<file path="config.mk">
export PLATFORM = asap7
export DESIGN_NAME = mem_arbiter_flat
export DESIGN_NICKNAME = d
export VERILOG_FILES = /design/src/rtl/mem_arbiter_if.sv /design/src/rtl/mem_arbiter.sv /design/src/flat_wrapper.sv
export SDC_FILE = /design/constraint.sdc
export NUM_CORES = 1
export LEC_CHECK = 0
export ABC_AREA = 1
export BUFFER_PORTS_ARGS = -buffer_cell BUFx2_ASAP7_75t_R
export CORE_MARGIN = 2.5
export CORE_UTILIZATION = 35
export CORNER = TC
export CTS_CLUSTER_DIAMETER = 50
export CTS_CLUSTER_SIZE = 30
export DETAILED_ROUTE_END_ITERATION = 8
export PLACE_DENSITY_LB_ADDON = 0.08
export SLEW_MARGIN = 20
export SYNTH_ARGS = -nofsm -noshare
export SYNTH_HDL_FRONTEND = slang
export SYNTH_SLANG_ARGS = --single-unit
</file>
<file path="constraint.sdc">
# times in ps, capacitances in fF
create_clock -name clk -period 520 [get_ports clk]
set_input_delay 104 -clock clk [delete_from_list [all_inputs] [get_ports clk]]
set_output_delay 104 -clock clk [all_outputs]
set_load 1 [all_outputs]
</file>
<file path="src/rtl/mem_arbiter_if.sv">
// mem_arbiter_if: bundles the IFU, LSU and memory-side handshake signals of
// the memory arbiter. The slave modport is the arbiter's view; the master
// modport is the environment (requesters plus memory) driving it.
interface mem_arbiter_if;
    // Instruction-fetch requester
    logic        ifu_req;
    logic [31:0] ifu_addr;
    logic        ifu_gnt;
    logic        ifu_rvalid;
    logic [31:0] ifu_rdata;

    // Load/store requester
    logic        lsu_req;
    logic        lsu_wen;
    logic [31:0] lsu_addr;
    logic [31:0] lsu_wdata;
    logic [7:0]  lsu_wmask;
    logic [2:0]  lsu_rmask;
    logic        lsu_gnt;
    logic        lsu_rvalid;
    logic [31:0] lsu_rdata;

    // Timeout indication, pulses together with the owner's rvalid
    logic        bus_err;

    // Shared memory port
    logic        mem_req;
    logic        mem_wen;
    logic [31:0] mem_addr;
    logic [31:0] mem_wdata;
    logic [7:0]  mem_wmask;
    logic [2:0]  mem_rmask;
    logic        mem_gnt;
    logic        mem_rvalid;
    logic [31:0] mem_rdata;

    modport slave (
        input  ifu_req, ifu_addr,
        input  lsu_req, lsu_wen, lsu_addr, lsu_wdata, lsu_wmask, lsu_rmask,
        input  mem_gnt, mem_rvalid, mem_rdata,
        output ifu_gnt, ifu_rvalid, ifu_rdata,
        output lsu_gnt, lsu_rvalid, lsu_rdata,
        output bus_err,
        output mem_req, mem_wen, mem_addr, mem_wdata, mem_wmask, mem_rmask
    );

    modport master (
        output ifu_req, ifu_addr,
        output lsu_req, lsu_wen, lsu_addr, lsu_wdata, lsu_wmask, lsu_rmask,
        output mem_gnt, mem_rvalid, mem_rdata,
        input  ifu_gnt, ifu_rvalid, ifu_rdata,
        input  lsu_gnt, lsu_rvalid, lsu_rdata,
        input  bus_err,
        input  mem_req, mem_wen, mem_addr, mem_wdata, mem_wmask, mem_rmask
    );
endinterface

</file>
<file path="src/rtl/mem_arbiter.sv">
// mem_arbiter: shares one memory port between the instruction fetch unit and
// the load/store unit. One transaction is in flight at a time; each completes
// with a one-cycle rvalid to its owner or with a watchdog timeout (bus_err).
// Optional feature: define ARB_ROUND_ROBIN_EN for alternating priority on
// simultaneous requests; otherwise LSU always wins.
// Legal MAX_WAIT range is 1..255 (8-bit watchdog counter).
module mem_arbiter #(
    parameter int unsigned MAX_WAIT = 255,
    parameter logic [31:0] ERR_DATA = 32'hdeadbeaf
) (
    input  logic         clk,
    input  logic         rst,
    mem_arbiter_if.slave bus
);

    localparam logic [1:0] ST_IDLE = 2'd0;
    localparam logic [1:0] ST_REQ  = 2'd1;
    localparam logic [1:0] ST_WAIT = 2'd2;
    localparam logic [1:0] ST_RESP = 2'd3;

    // Owner encoding doubles as index into the per-requester vectors
    localparam logic OWNER_IFU = 1'b0;
    localparam logic OWNER_LSU = 1'b1;

    localparam logic [7:0] WAIT_LAST  = 8'(MAX_WAIT - 1);
    localparam logic [2:0] RMASK_WORD = 3'b010;

    logic [1:0]  state_reg, state_next;
    logic        owner_reg, owner_next;
    logic [7:0]  wd_cnt_reg, wd_cnt_next;
    logic        err_reg, err_next;

    logic        mem_wen_reg, mem_wen_next;
    logic [31:0] mem_addr_reg, mem_addr_next;
    logic [31:0] mem_wdata_reg, mem_wdata_next;
    logic [7:0]  mem_wmask_reg, mem_wmask_next;
    logic [2:0]  mem_rmask_reg, mem_rmask_next;

    logic [1:0]  req_vec;
    logic [1:0]  gnt_vec;
    logic [1:0]  rvalid_vec;
    logic [31:0] rdata_vec [2];

    logic        any_req;
    logic        grant;
    logic        winner;
    logic        wd_expired;
    logic        resp_load;
    logic [31:0] resp_data;

    assign req_vec    = {bus.lsu_req, bus.ifu_req};
    assign any_req    = |req_vec;
    // No grant while reset is asserted: it would be lost with the FSM state
    assign grant      = (state_reg == ST_IDLE) && any_req && !rst;
    assign wd_expired = (wd_cnt_reg == WAIT_LAST);

`ifdef ARB_ROUND_ROBIN_EN
    logic last_owner_reg;

    // Remember the most recent grant winner for alternating priority
    always_ff @(posedge clk) begin
        if (rst) begin
            last_owner_reg <= OWNER_IFU;
        end else if (grant) begin
            last_owner_reg <= winner;
        end
    end

    // Winner selection: on contention, whoever did not win last time
    always_comb begin
        winner = OWNER_LSU;
        if (bus.lsu_req && bus.ifu_req) begin
            winner = (last_owner_reg == OWNER_LSU) ? OWNER_IFU : OWNER_LSU;
        end else if (bus.ifu_req) begin
            winner = OWNER_IFU;
        end
    end
`else
    // Winner selection: fixed priority, LSU beats IFU
    always_comb begin
        winner = OWNER_LSU;
        if (!bus.lsu_req && bus.ifu_req) begin
            winner = OWNER_IFU;
        end
    end
`endif

    // Transaction FSM, request capture and watchdog next-state logic
    always_comb begin
        state_next     = state_reg;
        owner_next     = owner_reg;
        wd_cnt_next    = wd_cnt_reg;
        err_next       = err_reg;
        mem_wen_next   = mem_wen_reg;
        mem_addr_next  = mem_addr_reg;
        mem_wdata_next = mem_wdata_reg;
        mem_wmask_next = mem_wmask_reg;
        mem_rmask_next = mem_rmask_reg;
        resp_load      = 1'b0;
        resp_data      = bus.mem_rdata;

        case (state_reg)
            ST_IDLE: begin
                if (grant) begin
                    state_next  = ST_REQ;
                    owner_next  = winner;
                    wd_cnt_next = 8'd0;
                    err_next    = 1'b0;
                    if (winner == OWNER_LSU) begin
                        mem_wen_next   = bus.lsu_wen;
                        mem_addr_next  = bus.lsu_addr;
                        mem_wdata_next = bus.lsu_wdata;
                        mem_wmask_next = bus.lsu_wmask;
                        mem_rmask_next = bus.lsu_rmask;
                    end else begin
                        // Fetches are always full-word reads
                        mem_wen_next   = 1'b0;
                        mem_addr_next  = bus.ifu_addr;
                        mem_wdata_next = 32'd0;
                        mem_wmask_next = 8'd0;
                        mem_rmask_next = RMASK_WORD;
                    end
                end
            end

            ST_REQ: begin
                wd_cnt_next = wd_cnt_reg + 8'd1;
                // A response can't be legitimate before the request is taken
                if (wd_expired) begin
                    state_next = ST_RESP;
                    err_next   = 1'b1;
                    resp_load  = 1'b1;
                    resp_data  = ERR_DATA;
                end else if (bus.mem_gnt) begin
                    state_next = ST_WAIT;
                end
            end

            ST_WAIT: begin
                wd_cnt_next = wd_cnt_reg + 8'd1;
                // A real response beats a timeout landing in the same cycle
                if (bus.mem_rvalid) begin
                    state_next = ST_RESP;
                    resp_load  = 1'b1;
                    resp_data  = bus.mem_rdata;
                end else if (wd_expired) begin
                    state_next = ST_RESP;
                    err_next   = 1'b1;
                    resp_load  = 1'b1;
                    resp_data  = ERR_DATA;
                end
            end

            ST_RESP: begin
                state_next = ST_IDLE;
                err_next   = 1'b0;
            end

            default: begin
                state_next = ST_IDLE;
            end
        endcase
    end

    // State and memory-request registers
    always_ff @(posedge clk) begin
        if (rst) begin
            state_reg     <= ST_IDLE;
            owner_reg     <= OWNER_IFU;
            wd_cnt_reg    <= 8'd0;
            err_reg       <= 1'b0;
            mem_wen_reg   <= 1'b0;
            mem_addr_reg  <= 32'd0;
            mem_wdata_reg <= 32'd0;
            mem_wmask_reg <= 8'd0;
            mem_rmask_reg <= 3'd0;
        end else begin
            state_reg     <= state_next;
            owner_reg     <= owner_next;
            wd_cnt_reg    <= wd_cnt_next;
            err_reg       <= err_next;
            mem_wen_reg   <= mem_wen_next;
            mem_addr_reg  <= mem_addr_next;
            mem_wdata_reg <= mem_wdata_next;
            mem_wmask_reg <= mem_wmask_next;
            mem_rmask_reg <= mem_rmask_next;
        end
    end

    // Per-requester response channels: grant, rvalid and held read data
    for (genvar gi = 0; gi < 2; gi++) begin : g_chan
        logic [31:0] rdata_reg;

        assign gnt_vec[gi]    = grant && (winner == 1'(gi));
        assign rvalid_vec[gi] = (state_reg == ST_RESP) && (owner_reg == 1'(gi));
        assign rdata_vec[gi]  = rdata_reg;

        // Only the owner's data register is updated; the other holds
        always_ff @(posedge clk) begin
            if (rst) begin
                rdata_reg <= 32'd0;
            end else if (resp_load && (owner_reg == 1'(gi))) begin
                rdata_reg <= resp_data;
            end
        end
    end

    assign bus.ifu_gnt    = gnt_vec[OWNER_IFU];
    assign bus.lsu_gnt    = gnt_vec[OWNER_LSU];
    assign bus.ifu_rvalid = rvalid_vec[OWNER_IFU];
    assign bus.lsu_rvalid = rvalid_vec[OWNER_LSU];
    assign bus.ifu_rdata  = rdata_vec[OWNER_IFU];
    assign bus.lsu_rdata  = rdata_vec[OWNER_LSU];
    // err_reg is only ever set while in RESP
    assign bus.bus_err    = err_reg;

    assign bus.mem_req    = (state_reg == ST_REQ);
    assign bus.mem_wen    = mem_wen_reg;
    assign bus.mem_addr   = mem_addr_reg;
    assign bus.mem_wdata  = mem_wdata_reg;
    assign bus.mem_wmask  = mem_wmask_reg;
    assign bus.mem_rmask  = mem_rmask_reg;

endmodule
</file>
<file path="src/flat_wrapper.sv">
// flat-port wrapper written by rule: the top's interface ports become plain ports
module mem_arbiter_flat 
#(
    parameter int unsigned MAX_WAIT = 255,
    parameter logic [31:0] ERR_DATA = 32'hdeadbeaf
)
  (clk, rst, bus_ifu_req, bus_ifu_addr, bus_lsu_req, bus_lsu_wen, bus_lsu_addr, bus_lsu_wdata, bus_lsu_wmask, bus_lsu_rmask, bus_mem_gnt, bus_mem_rvalid, bus_mem_rdata, bus_ifu_gnt, bus_ifu_rvalid, bus_ifu_rdata, bus_lsu_gnt, bus_lsu_rvalid, bus_lsu_rdata, bus_bus_err, bus_mem_req, bus_mem_wen, bus_mem_addr, bus_mem_wdata, bus_mem_wmask, bus_mem_rmask);
  mem_arbiter_if bus_i ();
  input  logic clk;
  input  logic rst;
  input wire logic [$bits(bus_i.ifu_req)-1:0] bus_ifu_req;
  input wire logic [$bits(bus_i.ifu_addr)-1:0] bus_ifu_addr;
  input wire logic [$bits(bus_i.lsu_req)-1:0] bus_lsu_req;
  input wire logic [$bits(bus_i.lsu_wen)-1:0] bus_lsu_wen;
  input wire logic [$bits(bus_i.lsu_addr)-1:0] bus_lsu_addr;
  input wire logic [$bits(bus_i.lsu_wdata)-1:0] bus_lsu_wdata;
  input wire logic [$bits(bus_i.lsu_wmask)-1:0] bus_lsu_wmask;
  input wire logic [$bits(bus_i.lsu_rmask)-1:0] bus_lsu_rmask;
  input wire logic [$bits(bus_i.mem_gnt)-1:0] bus_mem_gnt;
  input wire logic [$bits(bus_i.mem_rvalid)-1:0] bus_mem_rvalid;
  input wire logic [$bits(bus_i.mem_rdata)-1:0] bus_mem_rdata;
  output wire logic [$bits(bus_i.ifu_gnt)-1:0] bus_ifu_gnt;
  output wire logic [$bits(bus_i.ifu_rvalid)-1:0] bus_ifu_rvalid;
  output wire logic [$bits(bus_i.ifu_rdata)-1:0] bus_ifu_rdata;
  output wire logic [$bits(bus_i.lsu_gnt)-1:0] bus_lsu_gnt;
  output wire logic [$bits(bus_i.lsu_rvalid)-1:0] bus_lsu_rvalid;
  output wire logic [$bits(bus_i.lsu_rdata)-1:0] bus_lsu_rdata;
  output wire logic [$bits(bus_i.bus_err)-1:0] bus_bus_err;
  output wire logic [$bits(bus_i.mem_req)-1:0] bus_mem_req;
  output wire logic [$bits(bus_i.mem_wen)-1:0] bus_mem_wen;
  output wire logic [$bits(bus_i.mem_addr)-1:0] bus_mem_addr;
  output wire logic [$bits(bus_i.mem_wdata)-1:0] bus_mem_wdata;
  output wire logic [$bits(bus_i.mem_wmask)-1:0] bus_mem_wmask;
  output wire logic [$bits(bus_i.mem_rmask)-1:0] bus_mem_rmask;
  assign bus_i.ifu_req = bus_ifu_req;
  assign bus_i.ifu_addr = bus_ifu_addr;
  assign bus_i.lsu_req = bus_lsu_req;
  assign bus_i.lsu_wen = bus_lsu_wen;
  assign bus_i.lsu_addr = bus_lsu_addr;
  assign bus_i.lsu_wdata = bus_lsu_wdata;
  assign bus_i.lsu_wmask = bus_lsu_wmask;
  assign bus_i.lsu_rmask = bus_lsu_rmask;
  assign bus_i.mem_gnt = bus_mem_gnt;
  assign bus_i.mem_rvalid = bus_mem_rvalid;
  assign bus_i.mem_rdata = bus_mem_rdata;
  assign bus_ifu_gnt = bus_i.ifu_gnt;
  assign bus_ifu_rvalid = bus_i.ifu_rvalid;
  assign bus_ifu_rdata = bus_i.ifu_rdata;
  assign bus_lsu_gnt = bus_i.lsu_gnt;
  assign bus_lsu_rvalid = bus_i.lsu_rvalid;
  assign bus_lsu_rdata = bus_i.lsu_rdata;
  assign bus_bus_err = bus_i.bus_err;
  assign bus_mem_req = bus_i.mem_req;
  assign bus_mem_wen = bus_i.mem_wen;
  assign bus_mem_addr = bus_i.mem_addr;
  assign bus_mem_wdata = bus_i.mem_wdata;
  assign bus_mem_wmask = bus_i.mem_wmask;
  assign bus_mem_rmask = bus_i.mem_rmask;
  mem_arbiter #(.MAX_WAIT(MAX_WAIT), .ERR_DATA(ERR_DATA)) u_core (.clk(clk), .rst(rst), .bus(bus_i));
endmodule
</file>
Word level (Yosys, flattened, before mapping)
Index checks and enable logic that the tools add are counted.
{ "op_classes": {"n_addsub": 1, "n_eq_ne": 8, "mux": 24, "bitwise_logic": 1, "n_reduce_logical": 19} }
{ "ops": {"columns": ["operator", "count"], "rows": [
  ["$mux W32", 4],
  ["$pmux W32 S2", 1],
  ["$mux W8", 2],
  ["$pmux W8 S2", 1],
  ["$mux W2", 5],
  ["$logic_and A1 B1 Y1", 9],
  ["$add A8 B1 Y8 const B", 1],
  ["$eq A8 B8 Y1 const B", 1],
  ["$pmux W2 S4", 1],
  ["$mux W1", 7],
  ["$ne A3 B2 Y1 const B", 2],
  ["$reduce_and A2 Y1", 3],
  ["$eq A2 B2 Y1 const B", 2],
  ["$pmux W1 S4", 1],
  ["$reduce_or A2 Y1", 2],
  ["$mux W3", 1],
  ["$reduce_and A3 Y1", 1],
  ["$eq A2 B1 Y1 const B", 1],
  ["$logic_not A1 Y1", 2],
  ["$logic_not A2 Y1", 1],
  ["$ne A2 B1 Y1 const B", 1],
  ["$ne A2 B2 Y1 const B", 1],
  ["$pmux W1 S2", 1],
  ["$reduce_bool A2 Y1", 1],
  ["$not A1 Y1", 1]
]} }
{ "word_totals": {"register_bits": 152, "elab_cells": 64} }

Logic depth before layout (Yosys ltp)
Gate-level depths: netlist (run 1).
{ "logic_depth": {"word_depth": 5, "depth_mapped": 10, "ltp_nobuf": 8} }

Worst setup path before layout (run 1)
Ideal clock, no wire load.
{ "synth_path": {"kind": "input to output", "start": "input port rst", "end": "output port bus_ifu_gnt", "arrival_time_ps": 241.2, "required_ps": 416.0, "setup_slack_ps": 174.8, "cell_stages": 6, "n_path_buf": 3, "path_cell_list": "BUFx2 INVx1 NAND2x2 BUFx4f NOR2x2 BUFx6f"} }
{ "synth_via": {"elab_chain_len": 3} }
{ "synth_lines": {"columns": ["element", "line_no", "text"], "rows": [
  ["start: declaration", "flat_wrapper.sv:10", "input logic rst;"],
  ["$logic_not A1 Y1", "mem_arbiter.sv:54", "assign grant = (state_reg == ST_IDLE) && any_req && !rst;"],
  ["$logic_and A1 B1 Y1", "mem_arbiter.sv:54", null],
  ["$logic_and A1 B1 Y1", "mem_arbiter.sv:194", "assign gnt_vec[gi] = grant && (winner == 1'(gi));"],
  ["end: declaration", "flat_wrapper.sv:22", "output wire logic [$bits(bus_i.ifu_gnt)-1:0] bus_ifu_gnt;"]
]} }
No other way between the ends.

Worst setup path in the final report (run 1)
{ "layout_path": {"start": "register u_core.state_reg[0]", "end": "output port bus_lsu_gnt"} }
{ "layout_via": {"elab_chain_len": 4} }
{ "layout_lines": {"columns": ["element", "line_no", "text"], "rows": [
  ["start: declaration", "mem_arbiter.sv:28", "logic [1:0] state_reg, state_next;"],
  ["start signal: assignment", "mem_arbiter.sv:178", "state_reg <= state_next;"],
  ["$logic_not A2 Y1", "mem_arbiter.sv:54", null],
  ["$logic_and A1 B1 Y1 (2 in series)", "mem_arbiter.sv:54", null],
  ["$logic_and A1 B1 Y1", "mem_arbiter.sv:194", null],
  ["end: declaration", "flat_wrapper.sv:25", "output wire logic [$bits(bus_i.lsu_gnt)-1:0] bus_lsu_gnt;"]
]} }
No other way between the ends.

==> results of run 1 <==
## critical path, delay by kind of cell (launching register included)
kind | cells | cell delay [ps]
buffers and inverters | 1 | 26
AND/OR/NAND/NOR | 4 | 107
flip-flops | 1 | 84
## cell type report
class                           count  share of cell area (%)
Clock buffer                       29                   4.458
Clock inverter                      3                  0.2318
Inverter                          172                   5.543
Multi-Input combinational cell    524                   38.86
Sequential cell                   152                   32.04
Tap cell                          130                   2.740
Timing Repair Buffer              301                   16.13
## cell families (layout without fill, tap and decap cells)
family | after synthesis | count (layout) | share of synthesized area [%]
and+or+nand+nor | 293 | 293 | 25.13
AOI/OAI and AO/OA | 231 | 231 | 23.30
DFF | 152 | 152 | 39.93
buffers and inverters | 229 | 505 | 11.64
## routing by layer
metal	vias up	routed length, microns	global-route usage (%)	part of all wire (%)
M6	0	2	0.05803	0.065
M2	3963	1082	13.23	35
M1	3313	-	-	-
M7	-	0	0	0
M4	199	455	5.827	15
M3	435	1202	11.57	39
M5	4	311	4.523	10
## power breakdown
| group | internal, mW | switching, mW | total, mW |
|---|---|---|---|
| Clock | 0.251 | 0.140 | 0.390 |
| Sequential | 0.411 | 0.0250 | 0.436 |
| Combinational | 0.137 | 0.213 | 0.350 |
| Total | 0.798 | 0.378 | 1.18 |
## worst paths after layout
kind,end
max reg2reg,u_core.bus.ifu_rdata[4]
max,bus_lsu_gnt
min,u_core.bus.mem_rmask[1]
min reg2reg,u_core.bus.mem_wdata[31]
## layout by cell type (no fill, tap or decap), drive strengths merged
| cell type | instances |
|---|---|
| NAND3 | 13 |
| OA211 | 1 |
| AOI22 | 33 |
| DFFHQN | 152 |
| OR3 | 3 |
| AND2 | 98 |
| BUF | 330 |
| AO32 | 3 |
| NOR2 | 116 |
| AND3 | 4 |
| NAND2 | 59 |
| INV | 175 |
| OA21 | 2 |
| AOI21 | 60 |
| OAI21 | 63 |
| AO21 | 69 |
## metrics by stage
step / instance area (sq um) / setup WS (ps) / hold WS (ps) / power, mW
after detailed placement: 131.9 / 127.4 / 63.27 / 0.8033
final: 138.4 / 111.5 / 38.63 / 1.176
after global placement: 131.9 / 129.3 / 63.10 / 0.8043
after global routing: 138.4 / 91.35 / 32.17 / 1.219
after floorplan: 111.0 / 174.8 / 60.80 / 0.7242
after CTS: 138.4 / 102.8 / 33.47 / 1.192
==> tab_implementation.tex, run 1 <==
\begin{tabular}{lr}
\hline
Metric & Value \\
\hline
\multicolumn{2}{l}{\textbf{Routing}} \\
\quad Wirelength, routed & 3054 microns \\
\quad Detail-routed via count per cell & 6.037 \\
\quad Number of search-and-repair iterations in the first detailed-routing pass & 4 \\
\quad DRT iter0 DRCs & 123 \\
\quad Final antenna-violating net count & 0 \\
\quad Via Count & 7914 \\
\quad Post-detailed-route wirelength per cell & 2.330 microns \\
\quad Post-route DRC violation count & 0 \\
\multicolumn{2}{l}{\textbf{Outcome}} \\
\quad Run status & finished, final reports clean \\
\multicolumn{2}{l}{\textbf{Synth}} \\
\quad Synth area leader & DFFHQNx1\_ASAP7\_75t\_R \\
\quad Post-synth cell types & 27 \\
\quad Flops \& latches, synth & 152 \\
\quad Cells taking the most area after synthesis & DFFHQNx1\_ASAP7\_75t\_R, NOR2x1\_ASAP7\_75t\_R, AND2x2\_ASAP7\_75t\_R \\
\quad Most common library cells after synthesis & INVx1\_ASAP7\_75t\_R, DFFHQNx1\_ASAP7\_75t\_R, NOR2x1\_ASAP7\_75t\_R \\
\quad Fraction of registers with async set or reset after synthesis & 0\% \\
\quad Post-Syn Area & 111.0 sq um \\
\quad Seq/Total Area, Yosys & 39.93\% \\
\quad Syn avg cell area & 0.1226 sq um \\
\quad YS warnings & 1 \\
\quad Portion of synthesized cell area occupied by the leading cell type & 39.93\% \\
\quad Count leader, synth & INVx1\_ASAP7\_75t\_R \\
\quad Syn nets & 1051 \\
\quad Number of standard cells after synthesis & 905 \\
\quad Most common flop cell mapped by yosys & DFFHQNx1\_ASAP7\_75t\_R \\
\multicolumn{2}{l}{\textbf{Worst setup path}} \\
\quad Critical Path Most Common Cell & NAND2x2\_ASAP7\_75t\_R \\
\quad Reg-to-reg startpoint & u\_core.state\_reg[0] \\
\quad Cell type of the slowest stage on the worst timing path & DFFHQNx1\_ASAP7\_75t\_R \\
\quad Cell-by-cell trace of the critical path & NAND2x2 -> NOR2x2 -> NAND2x2 -> NOR2x1 -> BUFx2 \\
\quad Worst Setup End Kind & output port \\
\quad Largest driver fanout on the critical path & 7 \\
\quad Launch point of the worst path & u\_core.state\_reg[0] \\
\quad Critical path data required time & 416 ps \\
\quad Crit path arrival time & 305 ps \\
\quad CP max stage delay & 84 ps \\
\quad Worst-case reg-to-reg path depth & 8 \\
\quad Critical path start-end classification & reg -> out \\
\quad Type of element launching the critical path & register \\
\quad R2r setup slk & 149 ps \\
\multicolumn{2}{l}{\textbf{CTS}} \\
\quad Clock insertion delay at the later pin of the skew report & 84 ps \\
\quad Maximum buffer depth of the clock tree & 2 \\
\quad \# H-tree levels & 4 \\
\quad Number of gates resized after CTS & 0 \\
\quad Num CTS Buffers & 17 \\
\quad Clock root buffer master & BUFx4\_ASAP7\_75t\_R \\
\quad CTS tree & done \\
\quad Reg clk slew, reported paths & 17 ps \\
\quad Count of buffers added by post-CTS timing repair for setup & 0 \\
\quad Number of hold-repair buffers added at the cts stage & 0 \\
\quad Clock sink total & 152 \\
\multicolumn{2}{l}{\textbf{STA}} \\
\quad Total setup violations reported at the end of the flow & 0 \\
\quad Final Skew & 5.431 ps \\
\quad Max-slew violation total from the final report & 0 \\
\quad TNS Setup & 0 ps \\
\quad Crit path time final & 408.5 ps \\
\quad Final worst path period share & 78.56\% \\
\quad Setup repair after global routing missed its margin & false \\
\quad Worst-margin pin slew & 242.8 ps \\
\quad Top achievable clock speed & 2.448 GHz \\
\quad Worst slew margin & 24.14\% \\
\quad Final hold viol count & 0 \\
\multicolumn{2}{l}{\textbf{Placement}} \\
\quad I/O Buffers & 291 \\
\quad Detailed placement HPWL & 2356 microns \\
\quad Weighted congestion at the end of routability-driven global placement & 0.5461 \\
\quad Count of placed standard cells including taps & 1279 \\
\multicolumn{2}{l}{\textbf{Floorplanning}} \\
\quad Die Outline Area & 520.2 sq um \\
\quad Horizontal extent of the die & 22.81 microns \\
\quad Chip height & 22.81 microns \\
\quad Effective utilization at floorplan & 35.60\% \\
\quad Core area & 311.8 sq um \\
\quad Number of primary I/O pins & 292 \\
\quad Standard-cell row count & 65 \\
\multicolumn{2}{l}{\textbf{Finish}} \\
\quad Share of final-layout standard cells stronger than drive strength 1 & 38.87\% \\
\quad Utilization after layout & 44.37\% \\
\quad Multi-input combinational cell area & 53.76 sq um \\
\quad Post-layout net count & 1314 \\
\quad Layout filler cell count & 1769 \\
\quad Final instance count without filler cells & 1311 \\
\quad N\_diodes & 0 \\
\quad Area growth from synthesis to layout & 24.64\% \\
\quad Flip-flop and latch area & 44.32 sq um \\
\multicolumn{2}{l}{\textbf{Power and ir drop}} \\
\quad Cell leakage power & 131.1 nW \\
\quad VDD IR-drop max & 0.002530 V \\
\quad Power density normalized to cell area & 8501 nW/um\^{}2 \\
\multicolumn{2}{l}{\textbf{GRT}} \\
\quad All-layer global routing usage & 7.034\% \\
\quad Total global routing overflow & 0 \\
\quad Largest net degree at the start of global routing & 102 \\
\quad Number of global-route vias before repair & 7650 \\
\quad Global-route wire length before repair & 4546 microns \\
\multicolumn{2}{l}{\textbf{Hold path}} \\
\quad Hold Path Depth & 3 \\
\quad Min-delay src & bus\_lsu\_rmask[1] \\
\quad Hold Crit Class & in -> reg \\
\multicolumn{2}{l}{\textbf{Run}} \\
\quad Max capacitance violation total & 0 \\
\hline
\end{tabular}
Note: power is estimated with default switching activity, not from simulation.
==> run 2, diff against run 1 <==
Settings changed: ABC_AREA 1 to 0.
Clock period 520 ps to 416 ps, I/O delays scaled along.
==> tab_implementation.tex, run 2 <==
\begin{tabular}{lr}
\hline
Metric & Value \\
\hline
\multicolumn{2}{l}{\textbf{Routing}} \\
\quad Via Count & 7543 \\
\quad Routed wire length on M4 & 418 microns \\
\quad Wirelength, routed & 2967 microns \\
\quad Number of search-and-repair iterations in the first detailed-routing pass & 4 \\
\quad Final antenna-violating net count & 0 \\
\quad Post-route DRC violation count & 0 \\
\quad DRT iter0 DRCs & 108 \\
\quad M2 layer wirelength in the final routing & 1097 microns \\
\quad Sum of M3 wire segment lengths after detailed routing & 1209 microns \\
\quad Detail-routed via count per cell & 6.469 \\
\quad Post-detailed-route wirelength per cell & 2.545 microns \\
\multicolumn{2}{l}{\textbf{Placement}} \\
\quad Detailed placement HPWL & 2254 microns \\
\quad Weighted congestion at the end of routability-driven global placement & 0.5394 \\
\quad Pre-CTS setup slack & 72.46 ps \\
\quad Count of placed standard cells including taps & 1134 \\
\quad I/O Buffers & 291 \\
\multicolumn{2}{l}{\textbf{Worst setup path}} \\
\quad Buf/Inv on CP & 1 \\
\quad Family with the most delay on the worst path & simple AND/OR/NAND/NOR gates \\
\quad Critical path depth & 3 \\
\quad Largest driver fanout on the critical path & 17 \\
\quad Crit path arrival time & 308 ps \\
\quad RR Endpoint & u\_core.bus.lsu\_rdata[5] \\
\quad Type of element launching the critical path & register \\
\quad R2r setup slk & 71 ps \\
\quad Reg-to-reg startpoint & u\_core.wd\_cnt\_reg[5] \\
\quad Cell type of the slowest stage on the worst timing path & DFFHQNx1\_ASAP7\_75t\_R \\
\quad Critical path data required time & 333 ps \\
\quad Capture point of the critical path & bus\_ifu\_gnt \\
\quad Launch point of the worst path & u\_core.state\_reg[1] \\
\quad Worst-case reg-to-reg path depth & 5 \\
\quad Cell-by-cell trace of the critical path & AND2x2 -> AND4x2 -> BUFx2 \\
\quad CP max stage delay & 90 ps \\
\quad Worst Setup End Kind & output port \\
\quad Critical path start-end classification & reg -> out \\
\multicolumn{2}{l}{\textbf{GRT}} \\
\quad Number of global-route vias before repair & 7043 \\
\quad All-layer global routing usage & 7.396\% \\
\quad Total global routing overflow & 0 \\
\quad Largest net degree at the start of global routing & 69 \\
\quad Global-route wire length before repair & 4345 microns \\
\multicolumn{2}{l}{\textbf{CTS}} \\
\quad CTS tree & done \\
\quad Maximum buffer depth of the clock tree & 2 \\
\quad Reg clk slew, reported paths & 18 ps \\
\quad Clock sink total & 152 \\
\quad Clock root buffer master & BUFx4\_ASAP7\_75t\_R \\
\quad Num CTS Buffers & 17 \\
\quad \# H-tree levels & 4 \\
\quad Clock insertion delay at the later pin of the skew report & 84 ps \\
\multicolumn{2}{l}{\textbf{Floorplanning}} \\
\quad Die Outline Area & 471.2 sq um \\
\quad Core area & 273.9 sq um \\
\quad Number of primary I/O pins & 292 \\
\quad Standard-cell row count & 61 \\
\quad Horizontal extent of the die & 21.71 microns \\
\quad Effective utilization at floorplan & 35.67\% \\
\quad Chip height & 21.71 microns \\
\multicolumn{2}{l}{\textbf{Synth}} \\
\quad Most common flop cell mapped by yosys & DFFHQNx1\_ASAP7\_75t\_R \\
\quad Number of standard cells after synthesis & 763 \\
\quad YS warnings & 1 \\
\quad Portion of synthesized cell area occupied by the leading cell type & 45.37\% \\
\quad Synth area leader & DFFHQNx1\_ASAP7\_75t\_R \\
\quad Seq/Total Area, Yosys & 45.37\% \\
\quad Most common library cells after synthesis & INVx1\_ASAP7\_75t\_R, DFFHQNx1\_ASAP7\_75t\_R, OR3x1\_ASAP7\_75t\_R \\
\quad Count leader, synth & INVx1\_ASAP7\_75t\_R \\
\quad Cells taking the most area after synthesis & DFFHQNx1\_ASAP7\_75t\_R, INVx1\_ASAP7\_75t\_R, OR3x1\_ASAP7\_75t\_R \\
\quad Flops \& latches, synth & 152 \\
\quad Post-Syn Area & 97.70 sq um \\
\quad Syn avg cell area & 0.1280 sq um \\
\quad Fraction of registers with async set or reset after synthesis & 0\% \\
\quad Syn nets & 909 \\
\quad Post-synth cell types & 31 \\
\multicolumn{2}{l}{\textbf{STA}} \\
\quad Final Skew & 5.111 ps \\
\quad Worst-margin pin slew & 193.9 ps \\
\quad Final worst path period share & 94.08\% \\
\quad TNS Setup & 0 ps \\
\quad Final hold viol count & 0 \\
\quad Worst slew margin & 39.42\% \\
\quad Final setup margin & 24.61 ps \\
\quad Top achievable clock speed & 2.555 GHz \\
\quad Crit path time final & 391.4 ps \\
\quad Max-slew violation total from the final report & 0 \\
\quad Setup repair after global routing missed its margin & false \\
\quad Total setup violations reported at the end of the flow & 0 \\
\multicolumn{2}{l}{\textbf{Run}} \\
\quad Max capacitance violation total & 0 \\
\multicolumn{2}{l}{\textbf{Power and ir drop}} \\
\quad Combinational power share & 16.2\% \\
\quad Fraction of power consumed by sequential logic & 43.7\% \\
\quad Cell leakage power & 120.1 nW \\
\quad Clock share of power & 40.0\% \\
\quad Switching share of total power & 28.87\% \\
\quad Sum of internal, switching and leakage power & 1.089 mW \\
\quad VDD IR-drop max & 0.003326 V \\
\quad Power density normalized to cell area & 8682 nW/um\^{}2 \\
\quad Switching power total & 0.3145 mW \\
\quad Total internal power & 0.7746 mW \\
\multicolumn{2}{l}{\textbf{Finish}} \\
\quad Most common library cell in the layout ignoring fill and taps & BUFx2\_ASAP7\_75t\_R \\
\quad N\_diodes & 0 \\
\quad Highest-count cells in the layout ignoring fill and taps & BUFx2\_ASAP7\_75t\_R, INVx1\_ASAP7\_75t\_R, DFFHQNx1\_ASAP7\_75t\_R \\
\quad Area growth from synthesis to layout & 28.41\% \\
\quad Layout filler cell count & 1551 \\
\quad Flip-flop and latch area & 44.32 sq um \\
\quad Final instance count without filler cells & 1166 \\
\quad Share of final-layout standard cells stronger than drive strength 1 & 42.05\% \\
\quad Multi-input combinational cell area & 41.06 sq um \\
\quad Post-layout net count & 1177 \\
\multicolumn{2}{l}{\textbf{Outcome}} \\
\quad Run status & finished, final reports clean \\
\multicolumn{2}{l}{\textbf{Hold path}} \\
\quad Hold Crit Class & in -> reg \\
\hline
\end{tabular}
==> run 2: cell types whose count changed after synthesis, sizes merged, moves of 10 or more <==
cell   change
AND2      -95
AO21      -60
AO22      +32
AOI21     -54
AOI22     +10
NAND2     -55
NAND3     -13
NOR2      -37
OA21      +35
OA211     +49
OAI21     -43
OR3       +80
==> run 2: power groups by stage <==
stage,combinational [mW],clock [mW],sequential (mW)
after floorplan,0.125,0,0.489
after global placement,0.180,0,0.492
after detailed placement,0.180,0,0.492
after CTS,0.180,0.445,0.476
after global routing,0.189,0.458,0.476
final,0.177,0.436,0.476
==> run 2: tightest hold or removal path, stage by stage <==
cell and delay, ps:
BUFx2_ASAP7_75t_R 16, AOI22x1_ASAP7_75t_R 9, NOR2x1_ASAP7_75t_R 9
==> run 2: per-layer routing <==
| metal | track usage, % | share of wire, % | up-vias |
|---|---|---|---|
| M4 | 5.681 | 14 | 181 |
| M2 | 14.77 | 37 | 3867 |
| M7 | 0 | 0 | - |
| M6 | 0 | 0 | 0 |
| M5 | 3.751 | 8.1 | 0 |
| M3 | 12.62 | 41 | 449 |
| M1 | - | - | 3046 |
==> run 2: worst min-delay path by stage <==
stage	endpoint	startpoint	slack, ps	depth (start not counted)
after floorplan	u_core.bus.ifu_rdata[14]	u_core.bus.ifu_rdata[14]	61	2
after global placement	u_core.bus.lsu_rdata[8]	u_core.bus.lsu_rdata[8]	63	2
after detailed placement	u_core.bus.lsu_rdata[22]	u_core.bus.lsu_rdata[22]	63	2
after CTS	u_core.bus.mem_wdata[4]	bus_lsu_wdata[4]	15	3
after global routing	u_core.bus.mem_wdata[20]	bus_lsu_wdata[20]	11	3
final	u_core.bus.mem_wdata[11]	bus_lsu_wdata[11]	17	3
==> run 2: kinds of logic after synthesis <==
| family | share of synthesized area (%) |
|---|---|
| compound gates | 25.21 |
| buf+inv | 12.62 |
| xor+xnor | 0.3283 |
| simple gates | 16.48 |
| flops | 45.37 |
==> run 2: stage by stage <==
stage | utilization, % | cell area, sq um | hold slack [ps]
5_1_grt | 45.80 | 125.5 | 11.37
3_3_place_gp | 43.42 | 118.9 | 62.70
2_1_floorplan | - | 97.70 | 61.35
6_report | 45.80 | 125.5 | 17.41
4_1_cts | 45.80 | 125.5 | 14.80
3_5_place_dp | 43.42 | 118.9 | 62.96
==> run 2: cell type report <==
cell class	count	share of cell area (%)
clock buffers	20	3.359
clock inverters	12	1.825
multi-input cells	386	32.73
inverters	167	5.845
repair buffers	307	18.08
flip-flops and latches	152	35.33
well taps	122	2.836
==> run 2: timing repair <==
| action | CTS | global route |
|---|---|---|
| setup buffers | 0 | 0 |
| resized for setup | 1 | 0 |
| hold buffers | 0 | 0 |
| setup endpoints to repair | 1 | 0 |
==> run 3, diff against run 2 <==
Settings changed: CORE_UTILIZATION 35 to 30.
==> tab_implementation.tex, run 3 (synthesis gave the netlist of run 2 again) <==
\begin{tabular}{lr}
\hline
Metric & Value \\
\hline
\multicolumn{2}{l}{\textbf{Outcome}} \\
\quad Run status & finished, final reports clean \\
\multicolumn{2}{l}{\textbf{Placement}} \\
\quad I/O Buffers & 291 \\
\quad Count of placed standard cells including taps & 1143 \\
\quad Weighted congestion at the end of routability-driven global placement & 0.5456 \\
\quad Pre-CTS setup slack & 71.32 ps \\
\quad Cell area reported after detailed placement & 119.3 sq um \\
\quad Detailed placement HPWL & 2324 microns \\
\multicolumn{2}{l}{\textbf{Floorplanning}} \\
\quad Number of primary I/O pins & 292 \\
\quad Chip height & 23.05 microns \\
\quad Die Outline Area & 531.1 sq um \\
\quad Core area & 320.4 sq um \\
\quad Standard-cell row count & 66 \\
\quad Effective utilization at floorplan & 30.49\% \\
\quad Horizontal extent of the die & 23.05 microns \\
\multicolumn{2}{l}{\textbf{Power and ir drop}} \\
\quad Cell leakage power & 121.5 nW \\
\quad Sum of internal, switching and leakage power & 1.142 mW \\
\quad VDD IR-drop max & 0.002828 V \\
\quad Power density normalized to cell area & 9085 nW/um\^{}2 \\
\multicolumn{2}{l}{\textbf{STA}} \\
\quad Crit path time final & 377.9 ps \\
\quad Top achievable clock speed & 2.646 GHz \\
\quad Worst-margin pin slew & 195.7 ps \\
\quad Final hold viol count & 0 \\
\quad Max-slew violation total from the final report & 0 \\
\quad Final worst path period share & 90.84\% \\
\quad Final Skew & 5.544 ps \\
\quad Worst slew margin & 38.85\% \\
\quad Total setup violations reported at the end of the flow & 0 \\
\quad TNS Setup & 0 ps \\
\quad Setup repair after global routing missed its margin & false \\
\quad Final setup margin & 38.12 ps \\
\multicolumn{2}{l}{\textbf{Routing}} \\
\quad Wirelength, routed & 3075 microns \\
\quad Uppermost routed layer & M5 \\
\quad Final antenna-violating net count & 0 \\
\quad Post-detailed-route wirelength per cell & 2.619 microns \\
\quad Number of search-and-repair iterations in the first detailed-routing pass & 4 \\
\quad Sum of M3 wire segment lengths after detailed routing & 1218 microns \\
\quad Via Count & 7508 \\
\quad DRT iter0 DRCs & 141 \\
\quad M2 layer wirelength in the final routing & 1157 microns \\
\quad Detail-routed via count per cell & 6.395 \\
\quad Routed wire length on M4 & 460 microns \\
\quad Post-route DRC violation count & 0 \\
\multicolumn{2}{l}{\textbf{CTS}} \\
\quad CTS tree & done \\
\quad Clock insertion delay at the later pin of the skew report & 85 ps \\
\quad Number of gates resized after CTS & 0 \\
\quad Count of buffers added by post-CTS timing repair for setup & 0 \\
\quad Clock root buffer master & BUFx4\_ASAP7\_75t\_R \\
\quad Number of hold-repair buffers added at the cts stage & 0 \\
\quad Num CTS Buffers & 17 \\
\quad Clock sink total & 152 \\
\quad Reg clk slew, reported paths & 16 ps \\
\quad \# H-tree levels & 4 \\
\quad Maximum buffer depth of the clock tree & 2 \\
\multicolumn{2}{l}{\textbf{Finish}} \\
\quad Multi-input combinational cell area & 41.04 sq um \\
\quad Most common library cell in the layout ignoring fill and taps & BUFx2\_ASAP7\_75t\_R \\
\quad N\_diodes & 0 \\
\quad Highest-count cells in the layout ignoring fill and taps & BUFx2\_ASAP7\_75t\_R, INVx1\_ASAP7\_75t\_R, DFFHQNx1\_ASAP7\_75t\_R \\
\quad Layout filler cell count & 1679 \\
\quad Final instance count without filler cells & 1174 \\
\quad Post-layout net count & 1176 \\
\quad Post-route cell area & 125.7 sq um \\
\quad Share of final-layout standard cells stronger than drive strength 1 & 41.84\% \\
\quad Flip-flop and latch area & 44.32 sq um \\
\quad Area growth from synthesis to layout & 28.65\% \\
\multicolumn{2}{l}{\textbf{GRT}} \\
\quad Number of global-route vias before repair & 7011 \\
\quad Largest net degree at the start of global routing & 81 \\
\quad All-layer global routing usage & 6.804\% \\
\quad Global-route wire length before repair & 4403 microns \\
\quad Total global routing overflow & 0 \\
\multicolumn{2}{l}{\textbf{Worst setup path}} \\
\quad Worst Setup End Kind & output port \\
\quad Type of element launching the critical path & register \\
\quad Crit path arrival time & 295 ps \\
\quad Critical path data required time & 333 ps \\
\quad Largest driver fanout on the critical path & 11 \\
\quad Critical path start-end classification & reg -> out \\
\multicolumn{2}{l}{\textbf{Hold path}} \\
\quad Hold Crit Class & in -> reg \\
\multicolumn{2}{l}{\textbf{Run}} \\
\quad Max capacitance violation total & 0 \\
\hline
\end{tabular}
run 3: cell types whose count changed in the layout (fill, tap and decap cells not counted), sizes merged:
cell,previous run,this run
INV,175,173
CKINVDC,4,0
BUF,327,331
run 3: area by class of cell:
type,instances,share of cell area (%)
clock inverters,6,0.3480
multi-input cells,386,32.65
well taps,132,3.062
clock buffers,25,4.721
inverters,167,5.835
repair buffers,306,18.12
flip-flops and latches,152,35.26
run 3: layer usage:
metal  up-vias  GRT usage (%)
M1        3043              -
M2        3841          13.64
M3         447          11.24
M4         177          5.547
M5           0          3.533
M6           0              0
M7           -              0
run 3: stage by stage:
step / util (%) / hold slack [ps]
global placement: 37.24 / 62.95
global route: 39.23 / 10.47
CTS: 39.23 / 12.02
detailed placement: 37.24 / 62.87
finish: 39.23 / 17.53
floorplan: - / 61.35
run 3: worst max-delay path: stages, from the launching register on:
cell	delay [ps]
DFFHQNx1_ASAP7_75t_R	90
AND2x2_ASAP7_75t_R	38
AND4x1_ASAP7_75t_R	50
BUFx2_ASAP7_75t_R	29
run 3: final timing paths:
kind / from / endpoint / slack (ps) / cells after the start
worst max register to register: u_core.wd_cnt_reg[5] / u_core.bus.lsu_rdata[9] / 64 / 5
worst max-delay path: u_core.state_reg[1] / bus_ifu_gnt / 38 / 3
worst min-delay path: bus_lsu_wmask[4] / u_core.bus.mem_wmask[4] / 18 / 3
worst min register to register: u_core.bus.ifu_rdata[29] / u_core.bus.ifu_rdata[29] / 63 / 2
run 3: report_power, final:
part | leakage, nW | total [mW] | switching [mW] | internal [mW]
clock network | 9.58 | 0.484 | 0.175 | 0.309
logic | 78.4 | 0.180 | 0.101 | 0.0789
registers | 33.5 | 0.478 | 0.0126 | 0.465
total | 121 | 1.14 | 0.289 | 0.853
